## config.mk

```make
export PLATFORM = asap7
export DESIGN_NAME = regfile_wb_arbiter
export DESIGN_NICKNAME = d
export VERILOG_FILES = /design/src/rtl/regfile_wb_arbiter_pkg.sv /design/src/rtl/regfile_wb_arbiter_rr_arbiter.sv /design/src/rtl/regfile_wb_arbiter.sv
export SDC_FILE = /design/constraint.sdc
export NUM_CORES = 1
export LEC_CHECK = 0
export BUFFER_PORTS_ARGS = -buffer_cell BUFx3_ASAP7_75t_R
export CORE_MARGIN = 1.5
export CORE_UTILIZATION = 40
export CORNER = BC
export DETAILED_ROUTE_END_ITERATION = 8
export PLACE_DENSITY_LB_ADDON = 0.08
export REMOVE_ABC_BUFFERS = 1
export SETUP_SLACK_MARGIN = 5.0
export SLEW_MARGIN = 10
export SYNTH_ARGS = -nofsm -noshare
export SYNTH_HDL_FRONTEND = slang
export SYNTH_HIERARCHICAL = 1
export SYNTH_MINIMUM_KEEP_SIZE = 0
export SYNTH_SLANG_ARGS = --single-unit
```

## constraint.sdc

```tcl
# times in ps, capacitances in fF
create_clock -name clk -period 240 [get_ports clk]
set_clock_uncertainty 5 [all_clocks]
set_input_delay 12 -clock clk [delete_from_list [all_inputs] [get_ports clk]]
set_output_delay 12 -clock clk [all_outputs]
set_load 5 [all_outputs]
```

## src/rtl/regfile_wb_arbiter_pkg.sv

```systemverilog
// Shared constants for the register-file writeback path.
//   REG_ADDR / REG_SIZE / REG_N : register file geometry
//   WB_NREQ                     : default number of writeback requesters
//   WB_ALU / WB_MEM / WB_MUL    : requester slot assignment on the arbiter
package regfile_wb_arbiter_pkg;

  localparam int REG_ADDR = 5;
  localparam int REG_SIZE = 32;
  localparam int REG_N    = 32;

  localparam int WB_NREQ  = 3;
  localparam int WB_ALU   = 0;
  localparam int WB_MEM   = 1;
  localparam int WB_MUL   = 2;

endpackage : regfile_wb_arbiter_pkg

```

## src/rtl/regfile_wb_arbiter_rr_arbiter.sv

```systemverilog
// Combinational round-robin arbiter.
//   req     : request vector
//   ptr     : highest-priority index; search runs upward from here and wraps
//   gnt     : one-hot grant, zero when no request is present
//   gnt_idx : binary index of the granted requester (0 when no grant)
module rr_arbiter #(
  parameter int N  = 3,
  parameter int IW = (N > 1) ? $clog2(N) : 1
) (
  input  logic [N-1:0]  req,
  input  logic [IW-1:0] ptr,
  output logic [N-1:0]  gnt,
  output logic [IW-1:0] gnt_idx
);

  logic          found;
  logic [IW:0]   sum;
  logic [IW-1:0] idx;

  // NOTE: every variable written in this block gets a default at the top, so
  // no path leaves one unassigned and no latch is inferred.
  always_comb begin
    gnt     = '0;
    gnt_idx = '0;
    found   = 1'b0;
    sum     = '0;
    idx     = '0;
    for (int k = 0; k < N; k++) begin
      // Candidate index (ptr + k) mod N; one extra bit avoids overflow.
      sum = {1'b0, ptr} + (IW+1)'(k);
      if (sum >= (IW+1)'(N)) sum = sum - (IW+1)'(N);
      idx = sum[IW-1:0];
      if (!found && req[idx]) begin
        found    = 1'b1;
        gnt[idx] = 1'b1;
        gnt_idx  = idx;
      end
    end
  end

endmodule : rr_arbiter

```

## src/rtl/regfile_wb_arbiter.sv

```systemverilog
// Shares the single register-file write port among NREQ writeback requesters.
// Requesters are granted round-robin; the winner is registered into a
// one-entry output stage that drives the register file. The in-flight write
// is forwarded to the two decode read ports.
//   clk, rst_n            : clock, asynchronous active-low reset
//   wb_hold               : blocks new grants; the output stage still drains
//   req_valid/wreg/wdata  : per-requester write requests (packed slices)
//   req_ready             : one-hot grant (zero under hold, reset, or idle)
//   regwrite/wreg/wdata   : register-file write port
//   rreg1/rreg2           : decode read addresses
//   fwd_hit*/fwd_data*    : forwarding of the in-flight write
//   conflict_cnt          : saturating count of cycles with >=2 requesters
module regfile_wb_arbiter
  import regfile_wb_arbiter_pkg::*;
#(
  parameter int NREQ        = WB_NREQ,
  parameter bit ZERO_REG_EN = 1'b1,
  parameter int CNT_W       = 16
) (
  input  logic                     clk,
  input  logic                     rst_n,
  input  logic                     wb_hold,
  input  logic [NREQ-1:0]          req_valid,
  input  logic [NREQ*REG_ADDR-1:0] req_wreg,
  input  logic [NREQ*REG_SIZE-1:0] req_wdata,
  output logic [NREQ-1:0]          req_ready,
  output logic                     regwrite,
  output logic [REG_ADDR-1:0]      wreg,
  output logic [REG_SIZE-1:0]      wdata,
  input  logic [REG_ADDR-1:0]      rreg1,
  input  logic [REG_ADDR-1:0]      rreg2,
  output logic                     fwd_hit1,
  output logic                     fwd_hit2,
  output logic [REG_SIZE-1:0]      fwd_data1,
  output logic [REG_SIZE-1:0]      fwd_data2,
  output logic [CNT_W-1:0]         conflict_cnt
);

  localparam int PTR_W = (NREQ > 1) ? $clog2(NREQ) : 1;

  logic [PTR_W-1:0]    rr_ptr;
  logic [PTR_W-1:0]    gnt_idx;
  logic [NREQ-1:0]     gnt;
  logic                transfer;
  logic                multi_valid;
  logic [REG_ADDR-1:0] sel_wreg;
  logic [REG_SIZE-1:0] sel_wdata;

  rr_arbiter #(.N(NREQ), .IW(PTR_W)) u_rr_arbiter (
    .req     (req_valid),
    .ptr     (rr_ptr),
    .gnt     (gnt),
    .gnt_idx (gnt_idx)
  );

  // Grant is suppressed while held and while reset is asserted.
  assign req_ready = (wb_hold || !rst_n) ? '0 : gnt;
  assign transfer  = |req_ready;

  // Clearing the lowest set bit leaves a nonzero value only when >=2 are set.
  assign multi_valid = (req_valid & (req_valid - NREQ'(1))) != '0;

  always_comb begin
    sel_wreg  = '0;
    sel_wdata = '0;
    for (int i = 0; i < NREQ; i++) begin
      if (gnt[i]) begin
        sel_wreg  = req_wreg[i*REG_ADDR +: REG_ADDR];
        sel_wdata = req_wdata[i*REG_SIZE +: REG_SIZE];
      end
    end
  end

  // NOTE: state registers use non-blocking assignments so every flop samples
  // the pre-edge values, independent of statement order.
  always_ff @(posedge clk or negedge rst_n) begin
    if (!rst_n) begin
      regwrite <= 1'b0;
      wreg     <= '0;
      wdata    <= '0;
      rr_ptr   <= '0;
    end else begin
      // Writes to register 0 are consumed but never issued.
      regwrite <= transfer && !(ZERO_REG_EN && (sel_wreg == '0));
      if (transfer) begin
        wreg   <= sel_wreg;
        wdata  <= sel_wdata;
        rr_ptr <= (gnt_idx == PTR_W'(NREQ-1)) ? '0 : gnt_idx + PTR_W'(1);
      end
    end
  end

  always_ff @(posedge clk or negedge rst_n) begin
    if (!rst_n) begin
      conflict_cnt <= '0;
    end else if (multi_valid && !wb_hold && (conflict_cnt != '1)) begin
      conflict_cnt <= conflict_cnt + CNT_W'(1);
    end
  end

  assign fwd_hit1  = regwrite && (wreg == rreg1);
  assign fwd_hit2  = regwrite && (wreg == rreg2);
  assign fwd_data1 = wdata;
  assign fwd_data2 = wdata;

endmodule : regfile_wb_arbiter

```

==> impl_metrics.yaml, run 1 <==
run_status:
  status: "complete, no violations"
global_routing:
  grtUsageTotal_pct: 9.50
  use_m4_pct: 4.26
  grt-ovfl-total: 0
  grt_pass1_vias: 6153
  gr-max-usage-layer: "M3"
  grt_use_m3_pct: 19.3
  grt_max_degree: 43
  grt_pass1_wl_microns: 3050
  grt_util_m2_pct: 18.3
cts:
  clockBufferDepth: 2
  htreeDepth: 2
  cts_tree: "built"
  cts_buffers: 5
  root_buffer: "BUFx4"
  clk_pin_slew_ps: 24
  cts.sinks: 56
  clk_latency_ps: 46
routing:
  wl_m4_microns: 237
  ant_nets: 0
  wl_m2_microns: 660
  drtIter0Drc: 98
  viasPerCell: 6.15
  firstDrtPassIters: 4
  routedWlPerCell_microns: 1.96
  dr_total_vias: 6313
  wl_m3_microns: 934
  drc: 0
  wl_microns: 2010
pwr:
  p_per_area_nw_per_um2: 31600
  peakVddDrop_mv: 6.37
  p_leak_nw: 57.6
logic_synthesis:
  async_flop_share_pct: 100
  synth-simple-area-share_pct: 21.1
  synth_area_leader_cell: "DFFASRHQNx1"
  ys_ff_latch: 56
  netlist.area_leader.share_pct: 32.5
  synth_comb_area_leader: "compound AO/OA/AOI/OAI gates"
  synth_fa_ha_area_share_pct: 0.201
  synth_warnings: 33
  synth_cell_types: 39
  avgSynthCellArea_sq_um: 0.117
  synth.most_common_cell: "INVx1"
  synth_xor_area_share_pct: 4.85
  syn-cell-area_sq_um: 65.2
  synth_ff_type: "DFFASRHQNx1"
  synthTopCellsByCount: "95 x INVx1, 85 x BUFx2, 64 x NAND2x1, 56 x DFFASRHQNx1, 49 x AO21x1"
  seq_area_frac_synth_pct: 32.5
  yosys-top-cells-area: "DFFASRHQNx1 33%, BUFx2 9.5%, NAND2x1 8.6%"
  synth_compound_area_share_pct: 22.6
  netlist_instances: 560
floorplan:
  coreArea_sq_um: 158
  die_h_microns: 15.8
  die_w_microns: 15.8
  pin_count: 250
  initial_utilization_pct: 41.2
  rows: 46
  die-area_sq_um: 249
sta:
  fin_crit_sh_pct: 97.3
  tns_ps: 0
  setup-violations-final: 0
  finalCriticalPeriod_ps: 233
  hold_viol: 0
  maxSlewHeadroom_pct: 69.3
  clock.fmax_mhz: 4280
  finalMaxSlewViolations: 0
  rsz0062_at_grt: "true"
  whs_ps: 2.11
  worst_pin_slew_ps: 98.2
flow_run:
  cap_violations: 0
cells_and_area:
  seqCellArea_sq_um: 21.2
  multiInputGateArea_sq_um: 32.0
  area_delta_synth_final_pct: 51.7
  diodes: 0
  fin_nets: 1060
  drive_above_1_share_pct: 53.6
  fin_area_sq_um: 99.0
  fillCellCount: 840
  utilization_pct: 62.5
placement:
  dpl-instance-area_sq_um: 86.8
  port_buffers: 249
  dp_hpwl_microns: 1510
  finalWeightedCongestion: 0.550
worst_setup_path:
  cp_max_fo: 15
  crit_required_ps: 223
  cp-end-kind: "output pin"
  worst-endpoint-arrival_ps: 216
  cp-start-kind: "flip-flop"
  criticalPathCategory: "reg -> out"
worst_hold_path:
  hold_class: "in -> reg"
## metal layers
layer	vias to the layer above	share of wire, %
M1	2426	-
M2	3280	33
M3	461	47
M4	146	12
M5	0	8.7
M6	0	0
M7	-	0
## metrics by stage
step	worst slack (ps)	std cells	power, mW
after floorplan	-335	516	2.14
after global placement	16.1	877	2.83
after detailed placement	12.6	877	2.84
after CTS	5.66	1015	3.09
after global routing	1.99	1026	3.23
final	6.53	1026	3.13
## power by group
part	internal, mW	leakage, nW	switching [mW]
sequential	0.555	6.45	0.145
combinational	1.00	50.4	1.22
clock	0.0862	0.701	0.113
total	1.64	57.6	1.48
## final timing paths
kind                                               from                      endpoint  slack, ps  cells after the start
min                                         req_wreg[4]            regwrite$_DFF_PN0_          2                      4
max reg2reg                       rr_ptr[0]$_DFFE_PN0P_     fwd_data1[26]$_DFFE_PN0P_          8                     10
min reg2reg                conflict_cnt[11]$_DFFE_PN0P_  conflict_cnt[11]$_DFFE_PN0P_         38                      1
max                               rr_ptr[0]$_DFFE_PN0P_                  req_ready[2]          7                      7
min in group asynchronous                         rst_n         rr_ptr[0]$_DFFE_PN0P_          5                      4
max in group asynchronous                         rst_n     fwd_data1[26]$_DFFE_PN0P_        189                      4
## critical path, cell delays in order (launching register included)
cell	delay [ps]
DFFASRHQNx1	46
INVx2	12
INVx2	9
AO22x1	20
OA21x2	22
AND3x4	21
BUFx12f	15
BUFx4f	18
## final cells by class
type                       count  area share [%]
tap                           92            2.71
tie                           56            2.48
clock inverter                 1          0.0737
inverter                      99            4.48
multi-input combinational    305            32.3
sequential                    56            21.5
timing repair buffer         410            35.7
clock buffer                   7           0.825
## repair_timing
action                                  4_1_cts  5_1_grt
endpoints found under the setup margin        2       33
pin swaps                                     0        2
hold buffers                                131        0
gates resized for setup                       5       10
gates cloned                                  0        1
setup buffers                                 0       10
hold endpoints to repair                     49        0
## state kept, by name, summed over array words and instances (netlist names)
register	count
conflict_cnt	16
regwrite	1
fwd_data1	32
rr_ptr	2
wreg	5
## kinds of logic after synthesis
family	after synthesis
xor+xnor	19
compound gates	135
simple gates	150
flops	56
buf+inv	198
other cells	1
fa+ha+maj	1
## cells in the final DEF (no fill, tap or decap), types with 2 or more instances in the layout
master       Yosys  routed
BUFx4f           5       2
AND3x1          11      10
BUFx3            6     261
OR4x1            4       4
XNOR2x2          7       7
OR3x1           34      34
BUFx4            0       6
TIEHIx1          1      56
BUFx12f          0       3
OA21x2           3       3
NOR3x1           2       2
XOR2x2           4       4
DFFASRHQNx1     56      56
AOI211x1         2       2
NAND2x1         64      64
INVx2            4       7
AO22x1           2       2
OAI21x1         32      32
OA211x2         38      38
OR2x2            6       6
BUFx2           85     132
XNOR2x1          8       8
OAI22x1          2       2
AO21x1          49      49
NOR2x1           8       8
BUFx6f           3      11
INVx1           95      92
AOI21x1          3       3
AND2x2           8       8
AND4x1           7       7
No activity file was read; power rests on OpenSTA's default activity.
==> run 2: changes to the inputs <==
Settings changed: CTS_BUF_LIST from default to BUFx8_ASAP7_75t_R BUFx16f_ASAP7_75t_R.
==> impl_metrics.yaml, run 2 (same netlist as run 1, synthesis figures left out) <==
floorplan:
  die_w_microns: 15.8
  pin_count: 250
  die_h_microns: 15.8
  rows: 46
  coreArea_sq_um: 158
  die-area_sq_um: 249
  initial_utilization_pct: 41.2
placement:
  port_buffers: 249
  dp_hpwl_microns: 1510
  dp_cells: 877
  finalWeightedCongestion: 0.550
worst_hold_path:
  hold_class: "in -> reg"
  hold_path_startpoint: "req_wdata[68]"
  hold_depth: 5
  holdPathEnd: "fwd_data1[4]$_DFFE_PN0P_"
cells_and_area:
  multiInputGateArea_sq_um: 32.0
  area_delta_synth_final_pct: 39.5
  fin_nets: 959
  largest_reg_flops: 32
  final_cell_mix: "260 x BUFx3, 93 x INVx1, 64 x NAND2x1, 56 x DFFASRHQNx1, 56 x TIEHIx1"
  seqCellArea_sq_um: 21.2
  final_common_cell: "BUFx3"
  fillCellCount: 875
  utilization_pct: 57.5
  diodes: 0
  drive_above_1_share_pct: 47.9
  final_cells: 925
global_routing:
  grt-ovfl-total: 0
  grtUsageTotal_pct: 8.84
  grt_max_degree: 43
  grt_pass1_wl_microns: 2840
  grt_pass1_vias: 5698
sta:
  finalCriticalPeriod_ps: 231
  finalMaxSlewViolations: 0
  worst_pin_slew_ps: 97.6
  maxSlewHeadroom_pct: 69.5
  hold_viol: 0
  clock.fmax_mhz: 4330
  fin_crit_sh_pct: 96.2
  setup-violations-final: 0
  rsz0062_at_grt: "true"
pwr:
  swShare_pct: 47.8
  peakVddDrop_mv: 6.26
  p_leak_nw: 52.4
  internal_power_mw: 1.59
  p_comb_share_pct: 69.8
  p_per_area_nw_per_um2: 33600
  pwr-share-clk_pct: 7.2
  netSwitchingPower_mw: 1.46
  seqPwrFrac_pct: 23.0
worst_setup_path:
  cp-start-kind: "flip-flop"
  r2r_cells: 9
  criticalPathCategory: "reg -> reg"
  cp-end-kind: "flip-flop"
  cp_max_fo: 16
  rrSetupSlack_ps: 9
  worst-endpoint-arrival_ps: 262
  crit_required_ps: 271
  r2r_end: "regwrite$_DFF_PN0_"
  r2r_start: "rr_ptr[0]$_DFFE_PN0P_"
routing:
  firstDrtPassIters: 4
  viasPerCell: 6.26
  routedWlPerCell_microns: 2.00
  drc: 0
  wl_m2_microns: 636
  wl_microns: 1850
  drtIter0Drc: 118
  ant_nets: 0
  dr_total_vias: 5794
  wl_m3_microns: 827
  wl_m4_microns: 215
flow_run:
  cap_violations: 0
cts:
  cts_buffers: 5
  cts_tree: "built"
  clk_pin_slew_ps: 16
  root_buffer: "BUFx8"
  cts.sinks: 56
  clockBufferDepth: 2
  clk_latency_ps: 40
  htreeDepth: 2
run_status:
  status: "complete, no violations"
-- run 2: worst max-delay path by stage --
stage                                      from               endpoint  depth (start not counted)
after floorplan           rr_ptr[0]$_DFFE_PN0P_  rr_ptr[1]$_DFFE_PN0P_                          7
after global placement    rr_ptr[1]$_DFFE_PN0P_     regwrite$_DFF_PN0_                          9
after detailed placement  rr_ptr[1]$_DFFE_PN0P_  rr_ptr[1]$_DFFE_PN0P_                          8
after CTS                 rr_ptr[1]$_DFFE_PN0P_           req_ready[2]                          7
after global routing      rr_ptr[0]$_DFFE_PN0P_     regwrite$_DFF_PN0_                          9
final                     rr_ptr[0]$_DFFE_PN0P_     regwrite$_DFF_PN0_                          9
-- run 2: cell type report --
type	count	area share [%]
flip-flops and latches	56	23.3
tie cells	56	2.69
well taps	92	2.95
multi-input cells	305	35.1
inverters	99	4.87
repair buffers	309	29.9
clock buffers	5	0.961
clock inverters	3	0.192
-- run 2: critical path: stages, from the launching register on --
cell and delay (ps):
DFFASRHQNx1 44, INVx2 12, INVx2 9, AO22x1 21, OA21x2 23, BUFx3 25
AO21x1 20, AO21x1 18, AO222x2 31, OA31x2 17
-- run 2: stage by stage --
step | hold slack (ps) | total power [mW] | setup TNS [ps] | area, sq um | worst slack, ps
6_report | 0.455 | 3.05 | 0 | 91.0 | 9.15
5_1_grt | 0.239 | 3.16 | 0 | 91.0 | 2.34
2_1_floorplan | -9.90 | 2.14 | -12687 | 59.9 | -335
4_1_cts | 0.0227 | 3.07 | 0 | 90.5 | 4.48
3_5_place_dp | 11.4 | 2.84 | 0 | 86.8 | 12.6
3_3_place_gp | 11.5 | 2.83 | 0 | 86.8 | 16.1
-- run 2: power groups by stage --
stage	sequential, mW	clock (mW)	combinational, mW
after detailed placement	0.709	0	2.13
after CTS	0.703	0.221	2.14
after global routing	0.715	0.232	2.21
final	0.703	0.219	2.13
after floorplan	0.690	0	1.45
after global placement	0.708	0	2.12
-- run 2: repair_timing --
item,CTS,global route
endpoints found under the hold margin,48,0
pin swaps,0,1
setup endpoints to repair,2,33
setup buffers,0,3
hold buffers,38,0
gates resized for setup,1,6
-- run 2: per-layer routing --
| layer | track usage [%] | share of wire (%) |
|---|---|---|
| M2 | 17.7 | 34 |
| M4 | 4.01 | 12 |
| M3 | 17.2 | 45 |
| M6 | 0 | 0 |
| M7 | 0 | 0 |
| M5 | 4.47 | 9.0 |
==> run 3: changes to the inputs <==
Settings changed: ABC_AREA from default to 1, SETUP_SLACK_MARGIN 5.0 to 30.0.
==> impl_metrics.yaml, run 3 <==
routing:
  ant_nets: 0
  routedWlPerCell_microns: 1.85
  firstDrtPassIters: 4
  drc: 0
  dr_total_vias: 6189
  wl_microns: 2000
  drtIter0Drc: 56
  viasPerCell: 5.74
logic_synthesis:
  synth_ff_type: "DFFASRHQNx1"
  synth_area_leader_cell: "DFFASRHQNx1"
  avgSynthCellArea_sq_um: 0.118
  synth.most_common_cell: "INVx1"
  synth_cell_types: 32
  async_flop_share_pct: 100
  synthTopCellsByCount: "102 x INVx1, 85 x BUFx2, 77 x NOR2x1, 69 x NAND2x1, 56 x DFFASRHQNx1"
  seq_area_frac_synth_pct: 29.9
  yosys-top-cells-area: "DFFASRHQNx1 30%, NOR2x1 9.5%, BUFx2 8.7%"
  syn-cell-area_sq_um: 70.9
  netlist.area_leader.share_pct: 29.9
  netlist_instances: 602
  synth_warnings: 33
  ys_ff_latch: 56
floorplan:
  rows: 48
  die_w_microns: 16.3
  die-area_sq_um: 266
  initial_utilization_pct: 41.2
  coreArea_sq_um: 172
  die_h_microns: 16.3
  pin_count: 250
pwr:
  pwr-share-clk_pct: 5.8
  p_leak_nw: 60.2
  seqPwrFrac_pct: 16.1
  internal_power_mw: 1.89
  p_comb_share_pct: 78.1
  peakVddDrop_mv: 7.43
  swShare_pct: 51.5
  p_per_area_nw_per_um2: 36900
  netSwitchingPower_mw: 2.01
cts:
  root_buffer: "BUFx8"
  cts_buffers: 5
  clk_latency_ps: 40
  clk_pin_slew_ps: 16
  cts_tree: "built"
  cts.sinks: 56
  htreeDepth: 2
  clockBufferDepth: 2
sta:
  clock.fmax_mhz: 3830
  finalMaxSlewViolations: 0
  tns_ps: -764
  setup-violations-final: 43
  setup_slack_ps: -21.1
  worst_pin_slew_ps: 199
  hold_viol: 7
  finalCriticalPeriod_ps: 261
  fin_crit_sh_pct: 109
  rsz0062_at_grt: "true"
  maxSlewHeadroom_pct: 37.8
  whs_ps: -7.70
cells_and_area:
  final_common_cell: "BUFx3"
  fillCellCount: 948
  largest_reg_flops: 32
  final_cells: 1079
  final_cell_mix: "285 x BUFx3, 106 x BUFx2, 98 x INVx1, 74 x NOR2x1, 68 x NAND2x1"
  area_delta_synth_final_pct: 49.2
  utilization_pct: 61.5
  diodes: 0
  fin_nets: 1109
  drive_above_1_share_pct: 48.3
worst_setup_path:
  worst-endpoint-arrival_ps: 290
  crit_required_ps: 269
  cp-end-kind: "flip-flop"
  r2r_end: "wreg[3]$_DFFE_PN0P_"
  r2r_start: "rr_ptr[0]$_DFFE_PN0P_"
  criticalPathCategory: "reg -> reg"
  cp_max_fo: 7
  cp-start-kind: "flip-flop"
  r2r_cells: 14
  rrSetupSlack_ps: -21
global_routing:
  grt_util_m2_pct: 18.0
  grt-ovfl-total: 0
  grt_pass1_wl_microns: 3130
  grt_max_degree: 57
  grt_use_m3_pct: 17.6
  grt_pass1_vias: 6316
  gr-max-usage-layer: "M2"
  use_m4_pct: 4.80
  grtUsageTotal_pct: 9.00
worst_hold_path:
  hold_class: "in -> async"
placement:
  finalWeightedCongestion: 0.561
  dp_cells: 949
  port_buffers: 249
  dp_hpwl_microns: 1580
run_status:
  status: "complete, but fails checks"
  violations: "negative hold slack, negative setup slack"
flow_run:
  cap_violations: 0
[run 3: cell types whose count changed after synthesis, sizes merged, moves of 9 or more]
cell   previous run  this run
AOI21             3        49
XOR2              4        18
NAND2            64        76
AOI22             0        35
XNOR2            15         0
OAI21            32        12
OR3              34         1
OA211            38         0
INV              99       109
NOR2              9        80
AO21             49        40
[run 3: final cells by class]
cell class / instances / area, sq um / share of cell area (%)
timing repair buffer: 412 / 35.6 / 33.7
tie: 56 / 2.45 / 2.31
tap: 96 / 2.80 / 2.64
sequential: 56 / 21.2 / 20.1
multi-input combinational: 341 / 37.2 / 35.2
clock buffer: 5 / 0.875 / 0.827
clock inverter: 3 / 0.262 / 0.248
inverter: 110 / 5.35 / 5.06
[run 3: through the flow]
stage,total power [mW],worst slack [ps],instance area (sq um)
finish,3.90,-21.1,106
global route,4.06,-30.4,106
CTS,3.90,-19.7,105
detailed placement,3.57,-29.6,94.9
global placement,3.56,-26.2,94.9
floorplan,2.56,-358,65.7
[run 3: metal layers]
metal,share of wire [%],wire (microns)
M2,35,697
M3,46,914
M4,12,231
M5,7.8,155
M6,0,0
M7,0,0
[run 3: cells by family after synthesis]
group	Yosys count	share of synthesized area, %
buf+inv	205	18.2
simple gates	182	24.5
compound gates	140	23.1
flops	56	29.9
xor+xnor	18	4.11
other cells	1	0.0617
[run 3: worst max-delay path: stages (launching register included)]
cell and delay [ps]:
DFFASRHQNx1 47, INVx2 17, BUFx6f 17, NAND2x2 8, NOR2x1 9, NOR2x1 10
NAND2x1 11, NAND3x1 13, NAND3x2 18, INVx2 8, AO21x2 23, NAND2x2 23
BUFx6f 20, NOR2x1 7, AO21x1 17
[run 3: power groups by stage]
stage                     registers (mW)  logic, mW  clock network, mW
after floorplan                    0.632       1.93                  0
after global placement             0.644       2.91                  0
after detailed placement           0.641       2.93                  0
after CTS                          0.639       3.03              0.230
after global routing               0.637       3.18              0.240
final                              0.630       3.05              0.226
[run 3: worst max path at each step]
stage / start / end / slack (ps) / cells past startpoint
after floorplan: rr_ptr[1]$_DFFE_PN0P_ / wreg[1]$_DFFE_PN0P_ / -358 / 12
after global placement: rr_ptr[0]$_DFFE_PN0P_ / wreg[0]$_DFFE_PN0P_ / -26 / 14
after detailed placement: rr_ptr[0]$_DFFE_PN0P_ / fwd_data1[8]$_DFFE_PN0P_ / -30 / 14
after CTS: rr_ptr[0]$_DFFE_PN0P_ / wreg[3]$_DFFE_PN0P_ / -20 / 14
after global routing: rr_ptr[0]$_DFFE_PN0P_ / fwd_data1[20]$_DFFE_PN0P_ / -30 / 13
final: rr_ptr[0]$_DFFE_PN0P_ / wreg[3]$_DFFE_PN0P_ / -21 / 14
[run 3: what timing repair did]
action | 4_1_cts | 5_1_grt
gates cloned | 5 | 0
endpoints found under the setup margin | 43 | 52
gates resized for setup | 20 | 4
hold buffers | 106 | 0
setup buffers | 4 | 7
pin swaps | 5 | 2
hold endpoints to repair | 40 | 0
